The PDK used here is IHP SG13G2 with a modified .lib file: the timing, capacitance and power values were changed, while the .lef, .gds and wire RC files are unchanged. All results below are for the modified .lib, and differ from what the original PDK gives.

===== config.mk =====
export PLATFORM = ihp-sg13g2
export DESIGN_NAME = ram_arbiter_2p
export DESIGN_NICKNAME = d
export VERILOG_FILES = /design/src/rtl/ram_arbiter_2p_pkg.sv /design/src/rtl/ram_arbiter_2p_rr.sv /design/src/rtl/ram_arbiter_2p.sv
export SDC_FILE = /design/constraint.sdc
export NUM_CORES = 1
export LEC_CHECK = 0
export ABC_AREA = 1
export BUFFER_PORTS_ARGS = -buffer_cell sg13g2_buf_2
export CORE_MARGIN = 20
export CORE_UTILIZATION = 45
export CTS_CLUSTER_SIZE = 7
export DETAILED_ROUTE_END_ITERATION = 6
export LIB_FILES = /design/modified/sg13g2_stdcell_typ_1p20V_25C.lib
export PLACE_DENSITY = 0.8
export SLEW_MARGIN = 20
export SYNTH_ARGS = -nofsm -noshare
export SYNTH_HDL_FRONTEND = slang
export SYNTH_HIERARCHICAL = 1
export SYNTH_SLANG_ARGS = --single-unit
export TNS_END_PERCENT = 50

===== constraint.sdc =====
create_clock -name clk_i -period 1.3 [get_ports clk_i]
set_input_delay 0.065 -clock clk_i [delete_from_list [all_inputs] [get_ports clk_i]]
set_output_delay 0.065 -clock clk_i [all_outputs]
set_load 0.02 [all_outputs]

===== src/rtl/ram_arbiter_2p_pkg.sv =====
// ram_arbiter_2p_pkg
//   Shared definitions for the two-port RAM arbiter: FSM state encoding,
//   default address/data widths and a small port-index helper.
package ram_arbiter_2p_pkg;

  localparam int AW_DEFAULT = 10;
  localparam int DW_DEFAULT = 8;

  typedef enum logic [1:0] {
    S_IDLE  = 2'd0,
    S_ISSUE = 2'd1,
    S_RESP  = 2'd2
  } state_e;

  // Port index (0/1) to one-hot request/grant vector.
  function automatic logic [1:0] port_onehot(input logic port);
    return port ? 2'b10 : 2'b01;
  endfunction

endpackage


===== src/rtl/ram_arbiter_2p_rr.sv =====
// rr_arbiter_2
//   Purely combinational two-way round-robin pick. The "last" pointer is
//   owned by the caller; this block only decides who wins this arbitration.
// Ports
//   req_i    [1:0] in   eligible requests (already masked by the caller)
//   last_i         in   port that won the previous arbitration
//   any_o          out  at least one eligible request
//   winner_o       out  winning port index (0/1), meaningful when any_o=1
module rr_arbiter_2
  import ram_arbiter_2p_pkg::*;
(
  input  logic [1:0] req_i,
  input  logic       last_i,
  output logic       any_o,
  output logic       winner_o
);

  always_comb begin
    any_o    = |req_i;
    winner_o = 1'b0;
    case (req_i)
      2'b01:   winner_o = 1'b0;
      2'b10:   winner_o = 1'b1;
      2'b11:   winner_o = ~last_i;  // tie goes to the port that did not win last
      default: winner_o = 1'b0;
    endcase
  end

endmodule


===== src/rtl/ram_arbiter_2p.sv =====
// ram_arbiter_2p
//   Shares one single-port synchronous RAM (1-cycle registered read) between
//   two requesters. The winning command is latched straight into the RAM port
//   registers, driven for one ISSUE cycle, and read data is returned one cycle
//   later with a per-port valid strobe.
// Ports
//   clk_i, rst_i                 clock, asynchronous active-high reset
//   req{0,1}_i                   request, held with we/addr/din until gnt
//   we{0,1}_i                    1=write, 0=read
//   addr{0,1}_i [AW-1:0]         access address
//   din{0,1}_i  [DW-1:0]         write data
//   gnt{0,1}_o                   one-cycle pulse in ISSUE: command accepted
//   rvalid{0,1}_o                one-cycle pulse: rdata_o holds read result
//   rdata_o     [DW-1:0]         shared read data (= ram_dout_i)
//   busy_o                       FSM not idle
//   ram_cs_o, ram_we_o           RAM chip select / write enable
//   ram_addr_o, ram_din_o        RAM address / write data
//   ram_dout_i  [DW-1:0]         RAM read data
module ram_arbiter_2p
  import ram_arbiter_2p_pkg::*;
#(
  parameter int AW = AW_DEFAULT,
  parameter int DW = DW_DEFAULT
) (
  input  logic          clk_i,
  input  logic          rst_i,
  input  logic          req0_i,
  input  logic          req1_i,
  input  logic          we0_i,
  input  logic          we1_i,
  input  logic [AW-1:0] addr0_i,
  input  logic [AW-1:0] addr1_i,
  input  logic [DW-1:0] din0_i,
  input  logic [DW-1:0] din1_i,
  output logic          gnt0_o,
  output logic          gnt1_o,
  output logic          rvalid0_o,
  output logic          rvalid1_o,
  output logic [DW-1:0] rdata_o,
  output logic          busy_o,
  output logic          ram_cs_o,
  output logic          ram_we_o,
  output logic [AW-1:0] ram_addr_o,
  output logic [DW-1:0] ram_din_o,
  input  logic [DW-1:0] ram_dout_i
);

  state_e        state_q;
  logic          winner_q;
  logic          last_q;
  logic [1:0]    gnt_q;
  logic [1:0]    rvalid_q;
  logic          ram_cs_q;
  logic          ram_we_q;
  logic [AW-1:0] ram_addr_q;
  logic [DW-1:0] ram_din_q;

  logic [1:0]    req_elig;
  logic          arb_any;
  logic          arb_winner;
  logic          sel_we;
  logic [AW-1:0] sel_addr;
  logic [DW-1:0] sel_din;

  // While a port is being granted its req line still shows the command just
  // accepted; mask it so the same command is not taken twice.
  always_comb begin
    req_elig = {req1_i, req0_i};
    if (state_q == S_ISSUE) begin
      req_elig = req_elig & ~port_onehot(winner_q);
    end
  end

  rr_arbiter_2 u_rr (
    .req_i    (req_elig),
    .last_i   (last_q),
    .any_o    (arb_any),
    .winner_o (arb_winner)
  );

  assign sel_we   = arb_winner ? we1_i   : we0_i;
  assign sel_addr = arb_winner ? addr1_i : addr0_i;
  assign sel_din  = arb_winner ? din1_i  : din0_i;

  // The RAM port registers double as the command latch: everything the
  // ISSUE cycle needs is captured at the arbitration edge.
  always_ff @(posedge clk_i or posedge rst_i) begin
    if (rst_i) begin
      state_q    <= S_IDLE;
      winner_q   <= 1'b0;
      last_q     <= 1'b1;
      gnt_q      <= 2'b00;
      rvalid_q   <= 2'b00;
      ram_cs_q   <= 1'b0;
      ram_we_q   <= 1'b0;
      ram_addr_q <= '0;
      ram_din_q  <= '0;
    end else begin
      gnt_q    <= 2'b00;
      rvalid_q <= 2'b00;
      ram_cs_q <= 1'b0;
      ram_we_q <= 1'b0;
      case (state_q)
        S_ISSUE: begin
          if (!ram_we_q) begin
            // Read: RAM registers the data at this edge, respond next cycle.
            state_q  <= S_RESP;
            rvalid_q <= port_onehot(winner_q);
          end else if (arb_any) begin
            state_q    <= S_ISSUE;
            winner_q   <= arb_winner;
            last_q     <= arb_winner;
            gnt_q      <= port_onehot(arb_winner);
            ram_cs_q   <= 1'b1;
            ram_we_q   <= sel_we;
            ram_addr_q <= sel_addr;
            ram_din_q  <= sel_din;
          end else begin
            state_q <= S_IDLE;
          end
        end
        default: begin
          // IDLE and RESP (and any illegal code) arbitrate over both ports.
          if (arb_any) begin
            state_q    <= S_ISSUE;
            winner_q   <= arb_winner;
            last_q     <= arb_winner;
            gnt_q      <= port_onehot(arb_winner);
            ram_cs_q   <= 1'b1;
            ram_we_q   <= sel_we;
            ram_addr_q <= sel_addr;
            ram_din_q  <= sel_din;
          end else begin
            state_q <= S_IDLE;
          end
        end
      endcase
    end
  end

  assign gnt0_o     = gnt_q[0];
  assign gnt1_o     = gnt_q[1];
  assign rvalid0_o  = rvalid_q[0];
  assign rvalid1_o  = rvalid_q[1];
  assign busy_o     = (state_q != S_IDLE);
  assign ram_cs_o   = ram_cs_q;
  assign ram_we_o   = ram_we_q;
  assign ram_addr_o = ram_addr_q;
  assign ram_din_o  = ram_din_q;
  assign rdata_o    = ram_dout_i;

endmodule


===== ihp-sg13g2_excerpts/config.mk =====
# Excerpt of ihp-sg13g2/config.mk
# The design's config.mk overrides what is set with ?=.
export DONT_USE_CELLS += \
sg13g2_lgcp_1 \
sg13g2_sighold \
sg13g2_slgcp_1 \
sg13g2_dfrbp_2
export CORE_MARGIN ?= 17.5
export PLACE_DENSITY ?= 0.65
export MIN_ROUTING_LAYER    ?= Metal2
export MAX_ROUTING_LAYER    ?= Metal5

===== ihp-sg13g2_excerpts/tech.lef =====
# Excerpt of ihp-sg13g2/lef/sg13g2_tech.lef
LAYER Metal2
  TYPE ROUTING ;
  DIRECTION VERTICAL ;
  PITCH 0.48 ;
  WIDTH 0.20 ;
END Metal2
LAYER Metal3
  TYPE ROUTING ;
  DIRECTION HORIZONTAL ;
  PITCH 0.42 ;
  WIDTH 0.20 ;
END Metal3
LAYER Metal4
  TYPE ROUTING ;
  DIRECTION VERTICAL ;
  PITCH 0.48 ;
  WIDTH 0.20 ;
END Metal4
LAYER Metal5
  TYPE ROUTING ;
  DIRECTION HORIZONTAL ;
  PITCH 0.42 ;
  WIDTH 0.20 ;
END Metal5
# Excerpt of ihp-sg13g2/lef/sg13g2_stdcell.lef
SITE CoreSite
  CLASS CORE ;
  SIZE 0.48 BY 3.78 ;
END CoreSite

===== ihp-sg13g2_excerpts/setRC.tcl =====
# Excerpt of ihp-sg13g2/setRC.tcl
# kohm/um and pF/um, for estimates until the routed wires are extracted.
set_layer_rc -layer Metal2 -resistance 2.53519E-03 -capacitance 1.69121E-04
set_layer_rc -layer Metal3 -resistance 1.54329E-03 -capacitance 1.82832E-04
set_layer_rc -layer Metal4 -resistance 6.31424E-04 -capacitance 1.66454E-04
set_layer_rc -layer Metal5 -resistance 6.84051E-04 -capacitance 8.57431E-05
set_wire_rc -signal -resistance 2.07259E-03 -capacitance 1.73072E-04
set_wire_rc -clock -resistance 2.48603E-03 -capacitance 1.44812E-04

===== ihp-sg13g2_excerpts/modified/cells.lib =====
/* modified .lib: these are not the original PDK's values */
/* An excerpt, not the whole library; the values are the modified ones that the flow read. Cells:
   for some kinds of gate, the type with the most instances after synthesis of the first run. Some
   cells of the worst setup path after layout of the first run are included. Delay tables are given
   for some arcs of that path, cut to the rows and columns near its slews and loads. The other
   tables are samples, cut to their first index points. Other cells, attributes and tables are
   omitted. */
/* /design/modified/sg13g2_stdcell_typ_1p20V_25C.lib (modified) */
library (sg13g2_stdcell_typ_1p20V_25C) {
  delay_model : table_lookup;
  capacitive_load_unit (1,pf);
  leakage_power_unit : "1pW";
  time_unit : "1ns";
  voltage_unit : "1V";
  nom_voltage : 1.2;
  power_lut_template (POWER_7x7ds1) {
    variable_1 : input_transition_time;
    variable_2 : total_output_net_capacitance;
  }
  lu_table_template (TIMING_DELAY_7x7ds1) {
    variable_1 : input_net_transition;
    variable_2 : total_output_net_capacitance;
  }
  power_lut_template (passive_POWER_7x1ds1) {
    variable_1 : input_transition_time;
  }
  cell (sg13g2_a21oi_1) {
    area : 9.072;
    cell_leakage_power : 81.2787;
    pin (Y) {
      direction : "output";
      function : "!((A1*A2)+B1)";
      internal_power () {
        related_pin : "B1";
        rise_power (POWER_7x7ds1) {
          index_1 ("0.0186, 0.0966, 0.174");
          index_2 ("0.001, 0.0234, 0.039");
          values ( \
            "0.00171973, 0.00206285, 0.0020312", \
            "0.00167415, 0.00187201, 0.00190884", \
            "0.00179224, 0.00181331, 0.00185893" \
          );
        }
      }
    }
    pin (A1) {
      direction : "input";
      capacitance : 0.00304406;
    }
    pin (A2) {
      direction : "input";
      capacitance : 0.00307998;
    }
    pin (B1) {
      direction : "input";
      capacitance : 0.00290707;
    }
  }
  cell (sg13g2_a21oi_2) {
    area : 14.5152;
    pin (Y) {
      direction : "output";
      function : "!((A1*A2)+B1)";
      timing () {
        related_pin : "A2";
        timing_sense : negative_unate;
        timing_type : combinational;
        cell_rise (TIMING_DELAY_7x7ds1) {
          index_1 ("0.0186, 0.0966, 0.174");
          index_2 ("0.001, 0.0468, 0.078");
          values ( \
            "0.0545651, 0.198724, 0.295377", \
            "0.084047, 0.234176, 0.330965", \
            "0.101153, 0.263959, 0.361738" \
          );
        }
      }
    }
    pin (A1) {
      direction : "input";
      capacitance : 0.00587117;
    }
    pin (A2) {
      direction : "input";
      capacitance : 0.00614108;
    }
    pin (B1) {
      direction : "input";
      capacitance : 0.00569651;
    }
  }
  cell (sg13g2_buf_1) {
    area : 7.2576;
    cell_leakage_power : 78.3251;
    pin (X) {
      direction : "output";
      function : "A";
      timing () {
        related_pin : "A";
        timing_sense : positive_unate;
        timing_type : combinational;
        cell_rise (TIMING_DELAY_7x7ds1) {
          index_1 ("0.0186, 0.0966, 0.174");
          index_2 ("0.001, 0.0234");
          values ( \
            "0.054174, 0.125693", \
            "0.090442, 0.162659", \
            "0.113129, 0.186149" \
          );
        }
      }
    }
    pin (A) {
      direction : "input";
      capacitance : 0.00181071;
    }
  }
  cell (sg13g2_dfrbpq_1) {
    area : 48.9888;
    cell_leakage_power : 428.833;
    pin (Q) {
      direction : "output";
      function : "IQ";
    }
    pin (CLK) {
      direction : "input";
      capacitance : 0.00265889;
      internal_power () {
        rise_power (passive_POWER_7x1ds1) {
          index_1 ("0.0186, 0.0966");
          values ( \
            "0.0082851, 0.00799537" \
          );
        }
      }
    }
    pin (D) {
      direction : "input";
      capacitance : 0.00136284;
    }
    pin (RESET_B) {
      direction : "input";
      capacitance : 0.00488319;
    }
    ff (IQ,IQN) {
      clear : "RESET_B'";
      clocked_on : "CLK";
      next_state : "D";
    }
  }
  cell (sg13g2_dfrbpq_2) {
    area : 50.8032;
    pin (Q) {
      direction : "output";
      function : "IQ";
      timing () {
        related_pin : "CLK";
        timing_sense : non_unate;
        timing_type : rising_edge;
        cell_fall (TIMING_DELAY_7x7ds1) {
          index_1 ("0.0186, 0.0966");
          index_2 ("0.001, 0.0468, 0.078");
          values ( \
            "0.241854, 0.332295, 0.383131", \
            "0.296341, 0.386677, 0.437568" \
          );
        }
      }
    }
    pin (CLK) {
      direction : "input";
      capacitance : 0.0026679;
    }
    pin (D) {
      direction : "input";
      capacitance : 0.00136635;
    }
    pin (RESET_B) {
      direction : "input";
      capacitance : 0.00492549;
    }
    ff (IQ,IQN) {
      clear : "RESET_B'";
      clocked_on : "CLK";
      next_state : "D";
    }
  }
  cell (sg13g2_inv_1) {
    area : 5.4432;
    cell_leakage_power : 37.8019;
    pin (Y) {
      direction : "output";
      function : "!(A)";
    }
    pin (A) {
      direction : "input";
      capacitance : 0.0025807;
    }
  }
  cell (sg13g2_inv_2) {
    area : 7.2576;
    pin (Y) {
      direction : "output";
      function : "!(A)";
      timing () {
        related_pin : "A";
        timing_sense : negative_unate;
        timing_type : combinational;
        cell_fall (TIMING_DELAY_7x7ds1) {
          index_1 ("0.0186, 0.0966");
          index_2 ("0.001, 0.0468");
          values ( \
            "0.018341, 0.0759669", \
            "0.0362712, 0.124284" \
          );
        }
      }
    }
    pin (A) {
      direction : "input";
      capacitance : 0.00510739;
    }
  }
  cell (sg13g2_nand2b_1) {
    area : 9.072;
    cell_leakage_power : 83.6017;
    pin (Y) {
      direction : "output";
      function : "!(!A_N*B)";
      timing () {
        related_pin : "A_N";
        timing_sense : positive_unate;
        timing_type : combinational;
        cell_rise (TIMING_DELAY_7x7ds1) {
          index_1 ("0.0186, 0.0966");
          index_2 ("0.001, 0.0234, 0.039");
          values ( \
            "0.0640706, 0.144602, 0.198133", \
            "0.105093, 0.186327, 0.240087" \
          );
        }
      }
    }
    pin (A_N) {
      direction : "input";
      capacitance : 0.00219734;
    }
    pin (B) {
      direction : "input";
      capacitance : 0.00296486;
    }
  }
  cell (sg13g2_nor2_1) {
    area : 7.2576;
    cell_leakage_power : 46.4372;
    pin (Y) {
      direction : "output";
      function : "!(A+B)";
      timing () {
        related_pin : "B";
        timing_sense : negative_unate;
        timing_type : combinational;
        cell_rise (TIMING_DELAY_7x7ds1) {
          index_1 ("0.0186, 0.0966, 0.174");
          index_2 ("0.001, 0.0234");
          values ( \
            "0.0453679, 0.214892", \
            "0.0746474, 0.260081", \
            "0.090463, 0.302655" \
          );
        }
      }
      internal_power () {
        related_pin : "B";
        rise_power (POWER_7x7ds1) {
          index_1 ("0.0186, 0.0966, 0.174");
          index_2 ("0.001, 0.0234, 0.039");
          values ( \
            "0.00176056, 0.00208986, 0.00209184", \
            "0.00169482, 0.00189022, 0.00191822", \
            "0.00181627, 0.00187279, 0.0018878" \
          );
        }
      }
    }
    pin (A) {
      direction : "input";
      capacitance : 0.00273661;
    }
    pin (B) {
      direction : "input";
      capacitance : 0.00262715;
    }
  }
}

# results with the modified .lib
Use of the excerpt's cells after synthesis of the first run
- cells by type (cell type ; count ; total area (um2)):
    a21oi_1 ; 32 ; 290.3
    dfrbpq_1 ; 27 ; 1322.7
    nor2_1 ; 22 ; 159.7
    a21oi_2 ; 10 ; 145.2
    buf_1 ; 10 ; 72.6
    inv_1 ; 9 ; 49.0
    nand2b_1 ; 2 ; 18.1
    inv_2 ; 2 ; 14.5
    types not in the excerpt (9) ; 30 ; 333.8
    all cells ; 144 ; 2405.9

Slew, load and delay along the final worst setup path of the first run
Extracted parasitics: loads include the wires, and delays are computed at the effective capacitance, not at the whole load.
- path kind: reg2reg
- clock arrival at the launching flip-flop: 0.2005 ns
- arcs (cell type ; timing arc ; edge in and out ; wire delay to the input (ns) ; input transition (ns) ; load (pF) ; arc delay (ns) ; arrival at the output (ns)):
    dfrbpq_2 ; CLK -> Q ; rise -> fall ; 0.0000 ; 0.0465 ; 0.0088 ; 0.2767 ; 0.4772
    inv_2 ; A -> Y ; fall -> rise ; 0.0001 ; 0.0399 ; 0.0123 ; 0.0427 ; 0.5200
    nor2_2 ; A -> Y ; rise -> fall ; 0.0001 ; 0.0368 ; 0.0193 ; 0.0700 ; 0.5901
    a21oi_2 ; A2 -> Y ; fall -> rise ; 0.0002 ; 0.0604 ; 0.0111 ; 0.1029 ; 0.6932
    nand2b_1 ; A_N -> Y ; rise -> rise ; 0.0002 ; 0.0772 ; 0.0072 ; 0.1171 ; 0.8105
    inv_2 ; A -> Y ; rise -> fall ; 0.0001 ; 0.0528 ; 0.0065 ; 0.0348 ; 0.8453
    a21oi_2 ; B1 -> Y ; fall -> rise ; 0.0001 ; 0.0228 ; 0.0289 ; 0.1339 ; 0.9793
    buf_1 ; A -> X ; rise -> rise ; 0.0005 ; 0.1513 ; 0.0099 ; 0.1354 ; 1.1151
    inv_2 ; A -> Y ; rise -> fall ; 0.0000 ; 0.0569 ; 0.0180 ; 0.0540 ; 1.1692
    nor2_1 ; B -> Y ; fall -> rise ; 0.0002 ; 0.0416 ; 0.0074 ; 0.1037 ; 1.2730
    a21oi_1 ; B1 -> Y ; rise -> fall ; 0.0001 ; 0.1019 ; 0.0025 ; 0.0536 ; 1.3267
- arrival: 1.3267 ns
- data required time: 1.3374 ns
- setup slack: 0.0107 ns

# results with the modified .lib
==> impl_results.md, run 1 <==
* Count of inserted tapcells at 0
* CTS sink count at 27
* Vias in the first global route at approximately 1300
* Leading cell types in the layout, fill and taps excluded: sg13g2_buf_2 (73), sg13g2_a21oi_1 (26), sg13g2_dfrbpq_1 (25), sg13g2_nor2_1 (19), sg13g2_nor2b_1 (17)
* Required @ worst endpoint at 1.34 ns
* Number of vias after detailed routing at between 1000 and 1500
* FF-to-FF Start: state_q[0]
* Aggregate global-route resource usage at 0.06104
* Class of the tightest hold or removal check: primary input to register
* Bufs on Longest Clock Path at 2
* Leakage component of the power at between 0.08 and 0.09 uW
* Worst-case register-to-register setup slack at between 0.01 and 0.015 ns
* Kind of end point of the critical path: register
* Post-DRT Antenna Nets at 0
* Final count of pins violating max slew at 0
* Area of the die at 12800 um2
* Synthesis Warnings at 4
* Worst skew pair latency at ~0.2 ns
* Share of the core filled with cells at 0.6491
* Detailed Place HPWL at 4620 um
* Area growth from synthesis to layout at 33.94%
* Die Width at 113.1 um
* Crit path setup slack, layout at about 0.011 ns
* I/O pins at 83
* Dominant combinational cell family by area after synthesis: compound AO/OA/AOI/OAI gates
* Number of hold-slack violations in the final timing report at 0
* Number of max-fanout violations in the final report at 0
* Arrival time reported for the critical path endpoint at 1.33 ns
* Finished Layout Cells at 224
* Compound-gate portion of the synthesized area at 0.1810
* Share of the clock period used by the worst path at 0.9918
* CP startpoint kind: register
* Peak ir drop on the vdd network at 9.006 mV
* Crit Path Max Fanout at 6
* Clock Skew at 0.002946 ns
* Initial antenna violation count at 0
* Weighted congestion at the end of routability-driven global placement at 0.5795
* Max Fclk at 775.6 MHz
* Die extent in y at 113.1 um
* Max-cap viol count at 0
* Number of cell rows at 18
* Mean area per synthesized cell at 16.71 um2
* Mean number of vias per cell at just over 5
* R2R cell count at 10
* Result of the run: completed
* Primary FF master, synth: sg13g2_dfrbpq_1
* H-tree depth at 2
* Unrepaired setup endpoints after global routing: true
* Clock Pin Slew Worst Setup and Hold Paths at 0.05 ns
* Critical R2R Capture: last_q
* PortBufs at 66
* Worst rel slew slack at 0.9194
* First-pass detailed-route iteration total at 4
* Share of cell area taken by muxes after synthesis at 0
* Endpoint of the most critical setup path: last_q
* Final wirelength at 5459 um
* Worst-margin pin slew at 0.2020 ns
* Post-layout nets at 275
* Min cycle time layout at 1.289 ns
* Core area at 4964 um2
* Most common library cell in the layout ignoring fill and taps: sg13g2_buf_2
* Starting density of the core at 0.4846
* Critical path startpoint: state_q[0]
* Final routed wire length divided by cell count at 24.37 um
* Synth Instances at 144
* Initial DRC count at 46
* Count of distinct cell types in the synthesized netlist at 17
* Sequential share of the synthesized area at 0.5498
* DRC errors left at 0
* Pin count of the biggest net entering global routing at 9
* Final hold slack at a little under 0.1 ns
* Total global routing overflow at 0
* Share of post-route cells with drive strength above 1 at 0.4955
* CTS Root Buffer Type: sg13g2_buf_4
* Xor/xnor cell area share of the yosys netlist at 0
* Total clock buffers created by CTS at 5
* Post-synth net total at 194
* Classification of the worst setup path: register to register
* TritonCTS clock tree: built
* Register bit total from synthesis at 27
* Post-Place Worst Slack at -0.03644 ns
* Diodes inserted at 0
* Synthesized area at 2406 um2
* Setup Viol. Count Final at 0
* Placed insts at 215
* Simple logic cell fraction of the synthesized area at 0.1599
* Pwr per Cell Area at 926.7 nW/um2
* Wire length of the first global-routing pass at between 8000 and 9000 um
[cell usage after synthesis (2+ instances only)]
cell / number / area share
sg13g2_nand2b_1: 2 / 0.0075
sg13g2_nor2b_1: 18 / 0.068
sg13g2_inv_1: 9 / 0.020
sg13g2_nor2_1: 22 / 0.066
sg13g2_buf_1: 10 / 0.030
sg13g2_a21oi_2: 10 / 0.060
sg13g2_dfrbpq_1: 27 / 0.55
sg13g2_inv_2: 2 / 0.0060
sg13g2_a21oi_1: 32 / 0.12
sg13g2_buf_2: 2 / 0.0075
sg13g2_buf_4: 2 / 0.012
sg13g2_nand3_1: 2 / 0.0075
sg13g2_nand2_1: 2 / 0.0060
[final cells by class]
type / count / area, um2
clock inverters: 1 / 5.443
multi-input cells: 89 / 867.3
repair buffers: 90 / 874.5
flip-flops and latches: 27 / 1326
fillers: 264 / 1742
clock buffers: 5 / 72.58
inverters: 12 / 76.20
[critical path, cell delays in order (launching register included)]
cell and delay, ns:
sg13g2_dfrbpq_2 0.28, sg13g2_inv_2 0.04, sg13g2_nor2_2 0.07, sg13g2_a21oi_2 0.10, sg13g2_nand2b_1 0.12, sg13g2_inv_2 0.03
sg13g2_a21oi_2 0.13, sg13g2_buf_1 0.14, sg13g2_inv_2 0.05, sg13g2_nor2_1 0.10, sg13g2_a21oi_1 0.05
[state kept, by name (all words and copies together), names as in the netlist]
register / count
last_q: 1
ram_addr_o: 10
state_q: 2
ram_din_o: 8
winner_q: 1
ram_we_o: 1
rvalid_q: 2
gnt_q: 2
[metal layers]
| metal | up-vias | GRT usage | routed length, um |
|---|---|---|---|
| Metal5 | - | 0 | 0 |
| Metal4 | 0 | 0 | 36 |
| Metal3 | 10 | 0.09273 | 2240 |
| Metal2 | 482 | 0.1601 | 3181 |
| Metal1 | 636 | - | - |
[worst min path at each step]
| stage | startpoint | endpoint | slack [ns] | cells past startpoint |
|---|---|---|---|---|
| floorplan | we0_i | ram_we_o | 0.20 | 2 |
| CTS | we1_i | ram_we_o | 0.09 | 3 |
| global route | addr1_i[0] | ram_addr_o[0] | 0.09 | 3 |
| detailed placement | ram_dout_i[2] | rdata_o[2] | 0.13 | 0 |
| finish | we1_i | ram_we_o | 0.1 | 3 |
| global placement | ram_dout_i[2] | rdata_o[2] | 0.13 | 0 |
[power breakdown]
group	switching [uW]	total [uW]	internal (uW)
Sequential	114	1380	1270
Combinational	843	1350	504
Clock	152	258	106
Total	1110	2990	1880
[kinds of logic (layout without fill, tap and decap cells)]
logic type,count (synthesis),in the layout
buffers and inverters,28,108
DFF,27,27
and+or+nand+nor,47,47
AOI/OAI and AO/OA,42,42
[repair_timing]
item / CTS / global route
setup endpoints to repair: 15 / 21
hold buffers: 0 / 0
setup buffers: 0 / 3
pin swaps: 0 / 3
gates resized for setup: 8 / 20
[stage by stage]
stage	power [uW]	instance area, um2	setup TNS [ns]
after global placement	2535	2981	0
after global routing	3201	3222	-0.8459
final	2986	3222	0
after detailed placement	2586	2981	-0.08923
after CTS	2880	3094	-0.07768
after floorplan	2211	2406	0
Power figures use the tool's default switching activity.
==> inputs of run 2 (changes only) <==
--- a/config.mk
+++ b/config.mk
@@ -6,13 +6,14 @@
 export NUM_CORES = 1
 export LEC_CHECK = 0
 export ABC_AREA = 1
-export BUFFER_PORTS_ARGS = -buffer_cell sg13g2_buf_2
 export CORE_MARGIN = 20
-export CORE_UTILIZATION = 45
+export CORE_UTILIZATION = 60
 export CTS_CLUSTER_SIZE = 7
 export DETAILED_ROUTE_END_ITERATION = 6
+export DONT_BUFFER_PORTS = 1
+export HOLD_SLACK_MARGIN = 0.12
 export LIB_FILES = /design/modified/sg13g2_stdcell_typ_1p20V_25C.lib
-export PLACE_DENSITY = 0.8
+export PLACE_DENSITY = 0.79
 export SLEW_MARGIN = 20
 export SYNTH_ARGS = -nofsm -noshare
 export SYNTH_HDL_FRONTEND = slang
# results with the modified .lib
==> impl_results.md, run 2 (synthesis gave the netlist of run 1 again) <==
* Metal2 routed wirelength after detailed routing at 4067 um (was 3181 um)
* Final count of pins violating max slew at 0 (unchanged)
* Number of vias after detailed routing at 1241 (was 1128)
* Clock Pin Slew Worst Setup and Hold Paths at 0.08 ns (was 0.05 ns)
* Unrepaired setup endpoints after global routing: true (unchanged)
* Finished Layout Cells at 201 (was 224)
* Final routed wire length divided by cell count at 34.00 um (was 24.37 um)
* Mean number of vias per cell at 6.174 (was 5.036)
* Leakage component of the power at 0.04480 uW (was 0.08125 uW)
* H-tree depth at 2 (unchanged)
* Cell at the slowest stage of the critical path: sg13g2_dfrbpq_1 (was sg13g2_dfrbpq_2)
* Max Fclk at 717.0 MHz (was 775.6 MHz)
* Slowest Stage Delay on Critical Path at 0.31 ns (was 0.28 ns)
* Final total negative setup slack at -0.8148 ns (was 0 ns)
* Classification of the worst setup path: register to register (unchanged)
* Total global routing overflow at 0 (unchanged)
* Bufs on Longest Clock Path at 2 (unchanged)
* CTS Root Buffer Type: sg13g2_buf_2 (was sg13g2_buf_4)
* Number of cell rows at 16 (was 18)
* Result of the run: finished with violations (was completed)
* Most frequent CP cell: sg13g2_a21oi_2 (was sg13g2_inv_2)
* Min cycle time layout at 1.395 ns (was 1.289 ns)
* TritonCTS clock tree: built (unchanged)
* Vias in the first global route at 1166 (was 1285)
* Ordered cell list for the critical path: inv_2, nor2_2, a21oi_2, nand2b_1, inv_1, a21oi_2, buf_2, nor2_1, a21oi_2 (was inv_2, nor2_2, a21oi_2, nand2b_1, inv_2, a21oi_2, buf_1, inv_2, nor2_1, a21oi_1)
* Initial DRC count at 103 (was 46)
* Die extent in y at 103.3 um (was 113.1 um)
* Worst-case register-to-register setup slack at -0.09 ns (was 0.01 ns)
* Metal3 Routed Length at 2454 um (was 2240 um)
* Initial antenna violation count at 0 (unchanged)
* CP startpoint kind: register (unchanged)
* Total clock buffers created by CTS at 5 (unchanged)
* Max-cap viol count at 0 (unchanged)
* Worst rel slew slack at 0.8941 (was 0.9194)
* CTS sink count at 27 (unchanged)
* Detailed Place HPWL at 4116 um (was 4620 um)
* Area of the die at 10680 um2 (was 12800 um2)
* Clock Skew at 0.006092 ns (was 0.002946 ns)
* Crit Path Max Fanout at 7 (was 6)
* Pin count of the biggest net entering global routing at 9 (unchanged)
* Required @ worst endpoint at 1.36 ns (was 1.34 ns)
* Peak ir drop on the vdd network at 9.092 mV (was 9.006 mV)
* Number of max-fanout violations in the final report at 0 (unchanged)
* Area growth from synthesis to layout at 45.02% (was 33.94%)
* Diodes inserted at 0 (unchanged)
* Class of the tightest hold or removal check: primary input to output pin (was primary input to register)
* Die Width at 103.3 um (was 113.1 um)
* Core area at 3803 um2 (was 4964 um2)
* Leading cell types in the layout, fill and taps excluded: sg13g2_dlygate4sd3_1 (38), sg13g2_a21oi_2 (26), sg13g2_dfrbpq_1 (25), sg13g2_a21oi_1 (16) (was sg13g2_buf_2 (73), sg13g2_a21oi_1 (26), sg13g2_dfrbpq_1 (25), sg13g2_nor2_1 (19), sg13g2_nor2b_1 (17))
* Starting density of the core at 0.6326 (was 0.4846)
* Post-DRT Antenna Nets at 0 (unchanged)
* Pwr per Cell Area at 889.0 nW/um2 (was 926.7 nW/um2)
* Count of inserted tapcells at 0 (unchanged)
* Post-layout nets at 252 (was 275)
* Share of the clock period used by the worst path at 1.073 (was 0.9918)
* I/O pins at 83 (unchanged)
* Worst skew pair latency at 0.23 ns (was 0.20 ns)
* PortBufs at 0 (was 66)
* Wire length on Metal4 at 312 um (was 36 um)
* Arrival time reported for the critical path endpoint at 1.45 ns (was 1.33 ns)
* Setup Viol. Count Final at 18 (was 0)
* First-pass detailed-route iteration total at 6 (was 4)
* DRC errors left at 0 (unchanged)
* Max reg flops at 10 (unchanged)
* Worst-margin pin slew at 0.2656 ns (was 0.2020 ns)
* Weighted congestion at the end of routability-driven global placement at 0.6180 (was 0.5795)
* Most common library cell in the layout ignoring fill and taps: sg13g2_dlygate4sd3_1 (was sg13g2_buf_2)
* Placed insts at 149 (was 215)
* Kind of end point of the critical path: register (unchanged)
* Aggregate global-route resource usage at 0.07871 (was 0.06104)
* Number of hold-slack violations in the final timing report at 0 (unchanged)
* Crit path setup slack, layout at -0.09478 ns (was 0.01069 ns)
* Wire length of the first global-routing pass at 8798 um (was 8330 um)
* Violated checks: negative setup slack
* Final wirelength at 6834 um (was 5459 um)
* Share of post-route cells with drive strength above 1 at 0.3682 (was 0.4955)
[run 2: cell types whose count changed in the layout (fill, tap and decap cells not counted), sizes merged]
cell / delta
buf: -61
dlygate4sd3: +38
[run 2: per-layer routing]
layer   part of all wire  vias to the layer above  global-route usage
Metal5                 0                        -                   0
Metal4             0.046                        0            0.001832
Metal3              0.36                       66             0.09467
Metal2              0.60                      579              0.2387
Metal1                 -                      596                   -
[run 2: stage by stage]
step | total power, uW | cell area (um2) | utilization | setup slack [ns] | hold slack, ns
2_1_floorplan | 2211 | 2406 | - | 0.003143 | 0.2050
3_3_place_gp | 2316 | 2382 | 0.6264 | 0.04679 | 0.1301
3_5_place_dp | 2365 | 2382 | 0.6264 | -0.03925 | 0.1301
4_1_cts | 2686 | 3117 | 0.8197 | -0.006575 | 0.1301
5_1_grt | 3276 | 3489 | 0.9175 | -0.1953 | 0.1302
6_report | 3102 | 3489 | 0.9175 | -0.09478 | 0.1300
[run 2: area by class of cell]
type / count / area (um2)
inverter: 12 / 74.39
clock inverter: 1 / 5.443
sequential: 27 / 1326
clock buffer: 5 / 45.36
fill: 89 / 313.9
timing repair buffer: 67 / 1054
multi-input combinational: 89 / 983.4
[run 2: power by group]
part           total, uW  internal, uW  switching (uW)
Clock                224          59.2             164
Sequential          1630          1260             368
Combinational       1250           522             727
Total               3100          1840            1260
[run 2: worst paths after layout]
path | from | endpoint | cells past startpoint
max in group asynchronous | rst_i | ram_addr_o[8] | 2
min in group asynchronous | rst_i | rvalid_q[0] | 1
min | ram_dout_i[6] | rdata_o[6] | 0
min reg2reg | winner_q | rvalid_q[0] | 1
max | state_q[0] | ram_din_o[1] | 9
max reg2reg | state_q[0] | ram_din_o[1] | 9
[run 2: what timing repair did]
item                                    CTS  global route
pin swaps                                 0            12
resized for setup                        10            59
setup buffers                             2             7
gates cloned                              0             0
hold buffers                             38             0
endpoints found under the setup margin   19            22
endpoints found under the hold margin    19             0
[run 2: worst max-delay path, delay by kind of cell, from the launching register on]
family                 cells  cell delay, ns
AOI/OAI and AO/OA          3            0.25
buffers and inverters      3            0.26
DFF                        1            0.31
and+or+nand+nor            3            0.40
==> inputs of run 3 (changes only) <==
--- a/config.mk
+++ b/config.mk
@@ -5,7 +5,6 @@
 export SDC_FILE = /design/constraint.sdc
 export NUM_CORES = 1
 export LEC_CHECK = 0
-export ABC_AREA = 1
 export CORE_MARGIN = 20
 export CORE_UTILIZATION = 60
 export CTS_CLUSTER_SIZE = 7
# results with the modified .lib
==> impl_results.md, run 3 <==
* Max Fclk at 656.5 MHz (was 717.0 MHz)
* Leading cell types in the layout, fill and taps excluded: sg13g2_mux2_1 (34), sg13g2_dlygate4sd3_1 (31), sg13g2_buf_1 (24), sg13g2_dfrbpq_1 (24), sg13g2_buf_2 (13) (was sg13g2_dlygate4sd3_1 (38), sg13g2_a21oi_2 (26), sg13g2_dfrbpq_1 (25), sg13g2_a21oi_1 (16))
* Post-synth net total at 151 (was 194)
* Count of inserted tapcells at 0 (unchanged)
* Number of hold-slack violations in the final timing report at 0 (unchanged)
* Mean number of vias per cell at 5.750 (was 6.174)
* Count of distinct cell types in the synthesized netlist at 17 (unchanged)
* Clock Pin Slew Worst Setup and Hold Paths at 0.08 ns (about the same)
* Number of vias after detailed routing at 943 (was 1241)
* Most utilized layer in the global route result: Metal2 (unchanged)
* Crit Path Max Fanout at 6 (was 7)
* Required @ worst endpoint at 1.34 ns (was 1.36 ns)
* CP startpoint kind: register (unchanged)
* Share of post-route cells with drive strength above 1 at 0.2195 (was 0.3682)
* Mean area per synthesized cell at 23.75 um2 (was 16.71 um2)
* Post-layout nets at 213 (was 252)
* Endpoint of the most critical setup path: ram_addr_o[8] (was ram_din_o[1])
* Initial DRC count at 25 (was 103)
* Pwr per Cell Area at 977.0 nW/um2 (was 889.0 nW/um2)
* Class of the tightest hold or removal check: primary input to output pin (unchanged)
* Commonest cells in the netlist: sg13g2_mux2_1 (34), sg13g2_dfrbpq_1 (27), sg13g2_buf_1 (9) (was sg13g2_a21oi_1 (32), sg13g2_dfrbpq_1 (27), sg13g2_nor2_1 (22))
* Final count of pins violating max slew at 0 (unchanged)
* Sequential share of the synthesized area at 0.5514 (was 0.5498)
* PortBufs at 0 (unchanged)
* Top cell type by total area after synthesis: sg13g2_dfrbpq_1 (unchanged)
* Internal power at 2180 uW (was 1843 uW)
* Top area cells in the synthesized netlist: sg13g2_dfrbpq_1 (55%), sg13g2_mux2_1 (26%), sg13g2_buf_16 (3.8%) (was sg13g2_dfrbpq_1 (55%), sg13g2_a21oi_1 (12%), sg13g2_nor2b_1 (6.8%))
* Routing usage on Metal3 at 0.09298 (was 0.09467)
* Placed insts at 114 (was 149)
* Share of the clock period used by the worst path at 1.172 (was 1.073)
* Area of the die at 10660 um2 (was 10680 um2)
* I/O pins at 83 (unchanged)
* Final routed wire length divided by cell count at 32.99 um (was 34.00 um)
* Combinational Power Share at 0.406 (was 0.403)
* Detailed Place HPWL at 3766 um (was 4116 um)
* Kind of end point of the critical path: register (unchanged)
* R2R cell count at 8 (was 9)
* Synthesis Warnings at 4 (unchanged)
* Pin count of the biggest net entering global routing at 9 (unchanged)
* Critical R2R Capture: ram_addr_o[8] (was ram_din_o[1])
* Starting density of the core at 0.6307 (was 0.6326)
* Metal2 Usage GRT at 0.1949 (was 0.2387)
* CTS sink count at 27 (unchanged)
* Synthesized area at 2399 um2 (was 2406 um2)
* Setup Viol. Count Final at 24 (was 18)
* Violated checks: negative setup slack (unchanged)
* Finished Layout Cells at 164 (was 201)
* CTS Root Buffer Type: sg13g2_buf_2 (unchanged)
* Die Width at 103.2 um (was 103.3 um)
* Number of max-fanout violations in the final report at 0 (unchanged)
* Net switching fraction of the power at 0.3111 (was 0.4058)
* Worst skew pair latency at 0.22 ns (was 0.23 ns)
* Total global routing overflow at 0 (unchanged)
* Area growth from synthesis to layout at 35.02% (was 45.02%)
* Max-cap viol count at 0 (unchanged)
* Weighted congestion at the end of routability-driven global placement at 0.5524 (was 0.6180)
* Arrival time reported for the critical path endpoint at 1.57 ns (was 1.45 ns)
* First-pass detailed-route iteration total at 4 (was 6)
* Worst-margin pin slew at 0.2456 ns (was 0.2656 ns)
* Core area at 3803 um2 (unchanged)
* Count leader, synth: sg13g2_mux2_1 (was sg13g2_a21oi_1)
* Clock power share at 0.078 (was 0.072)
* Min cycle time layout at 1.523 ns (was 1.395 ns)
* Proportion of netlist area held by the largest area contributor at 0.5514 (was 0.5498)
* Primary FF master, synth: sg13g2_dfrbpq_1 (unchanged)
* Final wirelength at 5410 um (was 6834 um)
* Diodes inserted at 0 (unchanged)
* Critical path startpoint: state_q[1] (was state_q[0])
* Register bit total from synthesis at 27 (unchanged)
* DRC errors left at 0 (unchanged)
* Initial antenna violation count at 0 (unchanged)
* Vias in the first global route at 969 (was 1166)
* Number of cell rows at 16 (unchanged)
* Bufs on Longest Clock Path at 2 (unchanged)
* Worst-case register-to-register setup slack at -0.22 ns (was -0.09 ns)
* TritonCTS clock tree: built (unchanged)
* Synth Instances at 101 (was 144)
* Leakage component of the power at 0.04866 uW (was 0.04480 uW)
* Final total negative setup slack at -4.034 ns (was -0.8148 ns)
* Result of the run: finished with violations (unchanged)
* Post-DRT Antenna Nets at 0 (unchanged)
* Final hold slack at 0.1300 ns (about the same)
* Worst rel slew slack at 0.9021 (was 0.8941)
* Total clock buffers created by CTS at 5 (unchanged)
* Cell area reported after detailed placement at 2413 um2 (was 2382 um2)
* Unrepaired setup endpoints after global routing: true (unchanged)
* Die extent in y at 103.2 um (was 103.3 um)
* Most common library cell in the layout ignoring fill and taps: sg13g2_mux2_1 (was sg13g2_dlygate4sd3_1)
* Design area at 3239 um2 (was 3489 um2)
* Max reg flops at 10 (unchanged)
* FF-to-FF Start: state_q[1] (was state_q[0])
* Clock Skew at 0.008987 ns (was 0.006092 ns)
* Wire length of the first global-routing pass at 7545 um (was 8798 um)
* Peak ir drop on the vdd network at 8.300 mV (was 9.092 mV)
* Crit path setup slack, layout at -0.2232 ns (was -0.09478 ns)
* H-tree depth at 2 (unchanged)
* Fraction of power consumed by sequential logic at 0.516 (was 0.525)
* Aggregate global-route resource usage at 0.06883 (was 0.07871)
* Power dissipated by switching net loads at 984.5 uW (was 1259 uW)
* Classification of the worst setup path: register to register (unchanged)
* Metal4 Resource Use GR at 0.001839 (was 0.001832)
* Share of the core filled with cells at 0.8516 (was 0.9175)
[run 3: cell types whose count changed after synthesis, sizes merged]
| cell | previous run | this run |
|---|---|---|
| or2 | 0 | 2 |
| o21ai | 0 | 2 |
| inv | 12 | 6 |
| mux2 | 0 | 38 |
| nor2 | 23 | 4 |
| nor3 | 0 | 1 |
| nand3 | 2 | 0 |
| nand3b | 0 | 1 |
| a21oi | 42 | 2 |
| nand2b | 2 | 1 |
| nand2 | 2 | 0 |
| nor2b | 18 | 0 |
| and2 | 0 | 3 |
| buf | 16 | 14 |
[run 3: cells by family (layout without fill, tap and decap cells)]
kind of cell,Yosys count,in the layout,synth area share
AO/OA/AOI/OAI,4,4,0.01513
multiplexers,38,38,0.2905
buffers and inverters,20,83,0.09607
AND/OR/NAND/NOR,12,12,0.04690
flip-flops,27,27,0.5514
[run 3: how the worst min path moves through the flow]
| stage | from | end | slack (ns) | depth (start not counted) |
|---|---|---|---|---|
| 6_report | ram_dout_i[1] | rdata_o[1] | 0.13 | 0 |
| 5_1_grt | din1_i[4] | ram_din_o[4] | 0.13 | 2 |
| 3_5_place_dp | ram_dout_i[1] | rdata_o[1] | 0.13 | 0 |
| 2_1_floorplan | we0_i | ram_we_o | 0.22 | 2 |
| 4_1_cts | addr0_i[2] | ram_addr_o[2] | 0.12 | 2 |
| 3_3_place_gp | ram_dout_i[1] | rdata_o[1] | 0.13 | 0 |
[run 3: critical path: stages, from the launching register on]
cell and delay (ns):
sg13g2_dfrbpq_2 0.30, sg13g2_nand2b_2 0.13, sg13g2_buf_1 0.08, sg13g2_buf_1 0.07, sg13g2_buf_1 0.10, sg13g2_o21ai_1 0.18
sg13g2_buf_2 0.18, sg13g2_buf_2 0.11, sg13g2_mux2_2 0.21
[run 3: final cells by class]
cell class	instances	area [um2]
Sequential cell	27	1328
Timing Repair Buffer	69	939.9
Multi-Input combinational cell	54	861.8
Fill cell	106	564.3
Clock buffer	8	74.39
Inverter	6	34.47
[run 3: metal layers]
metal   vias to the layer above  routed length (um)
Metal1                      480                   -
Metal2                      443                3274
Metal4                        0                  72
Metal5                        -                   0
Metal3                       20                2063
[run 3: timing repair]
action	CTS	global route
pin swaps	0	2
endpoints found under the setup margin	24	24
gates cloned	0	0
setup buffers	2	9
resized for setup	5	23
hold buffers	30	1
hold endpoints to repair	17	1
[run 3: power by group through the flow]
stage / sequential, uW / combinational [uW] / clock, uW
after floorplan: 1590 / 914 / 0
after global placement: 1650 / 926 / 0
after detailed placement: 1660 / 971 / 0
after CTS: 1640 / 1050 / 257
after global routing: 1670 / 1370 / 283
final: 1630 / 1280 / 247
[run 3: per-stage QoR]
step | total power (uW) | setup slack (ns)
2_1_floorplan | 2505 | -0.07602
3_3_place_gp | 2575 | -0.1278
3_5_place_dp | 2630 | -0.1892
4_1_cts | 2942 | -0.1834
5_1_grt | 3323 | -0.3153
6_report | 3164 | -0.2232
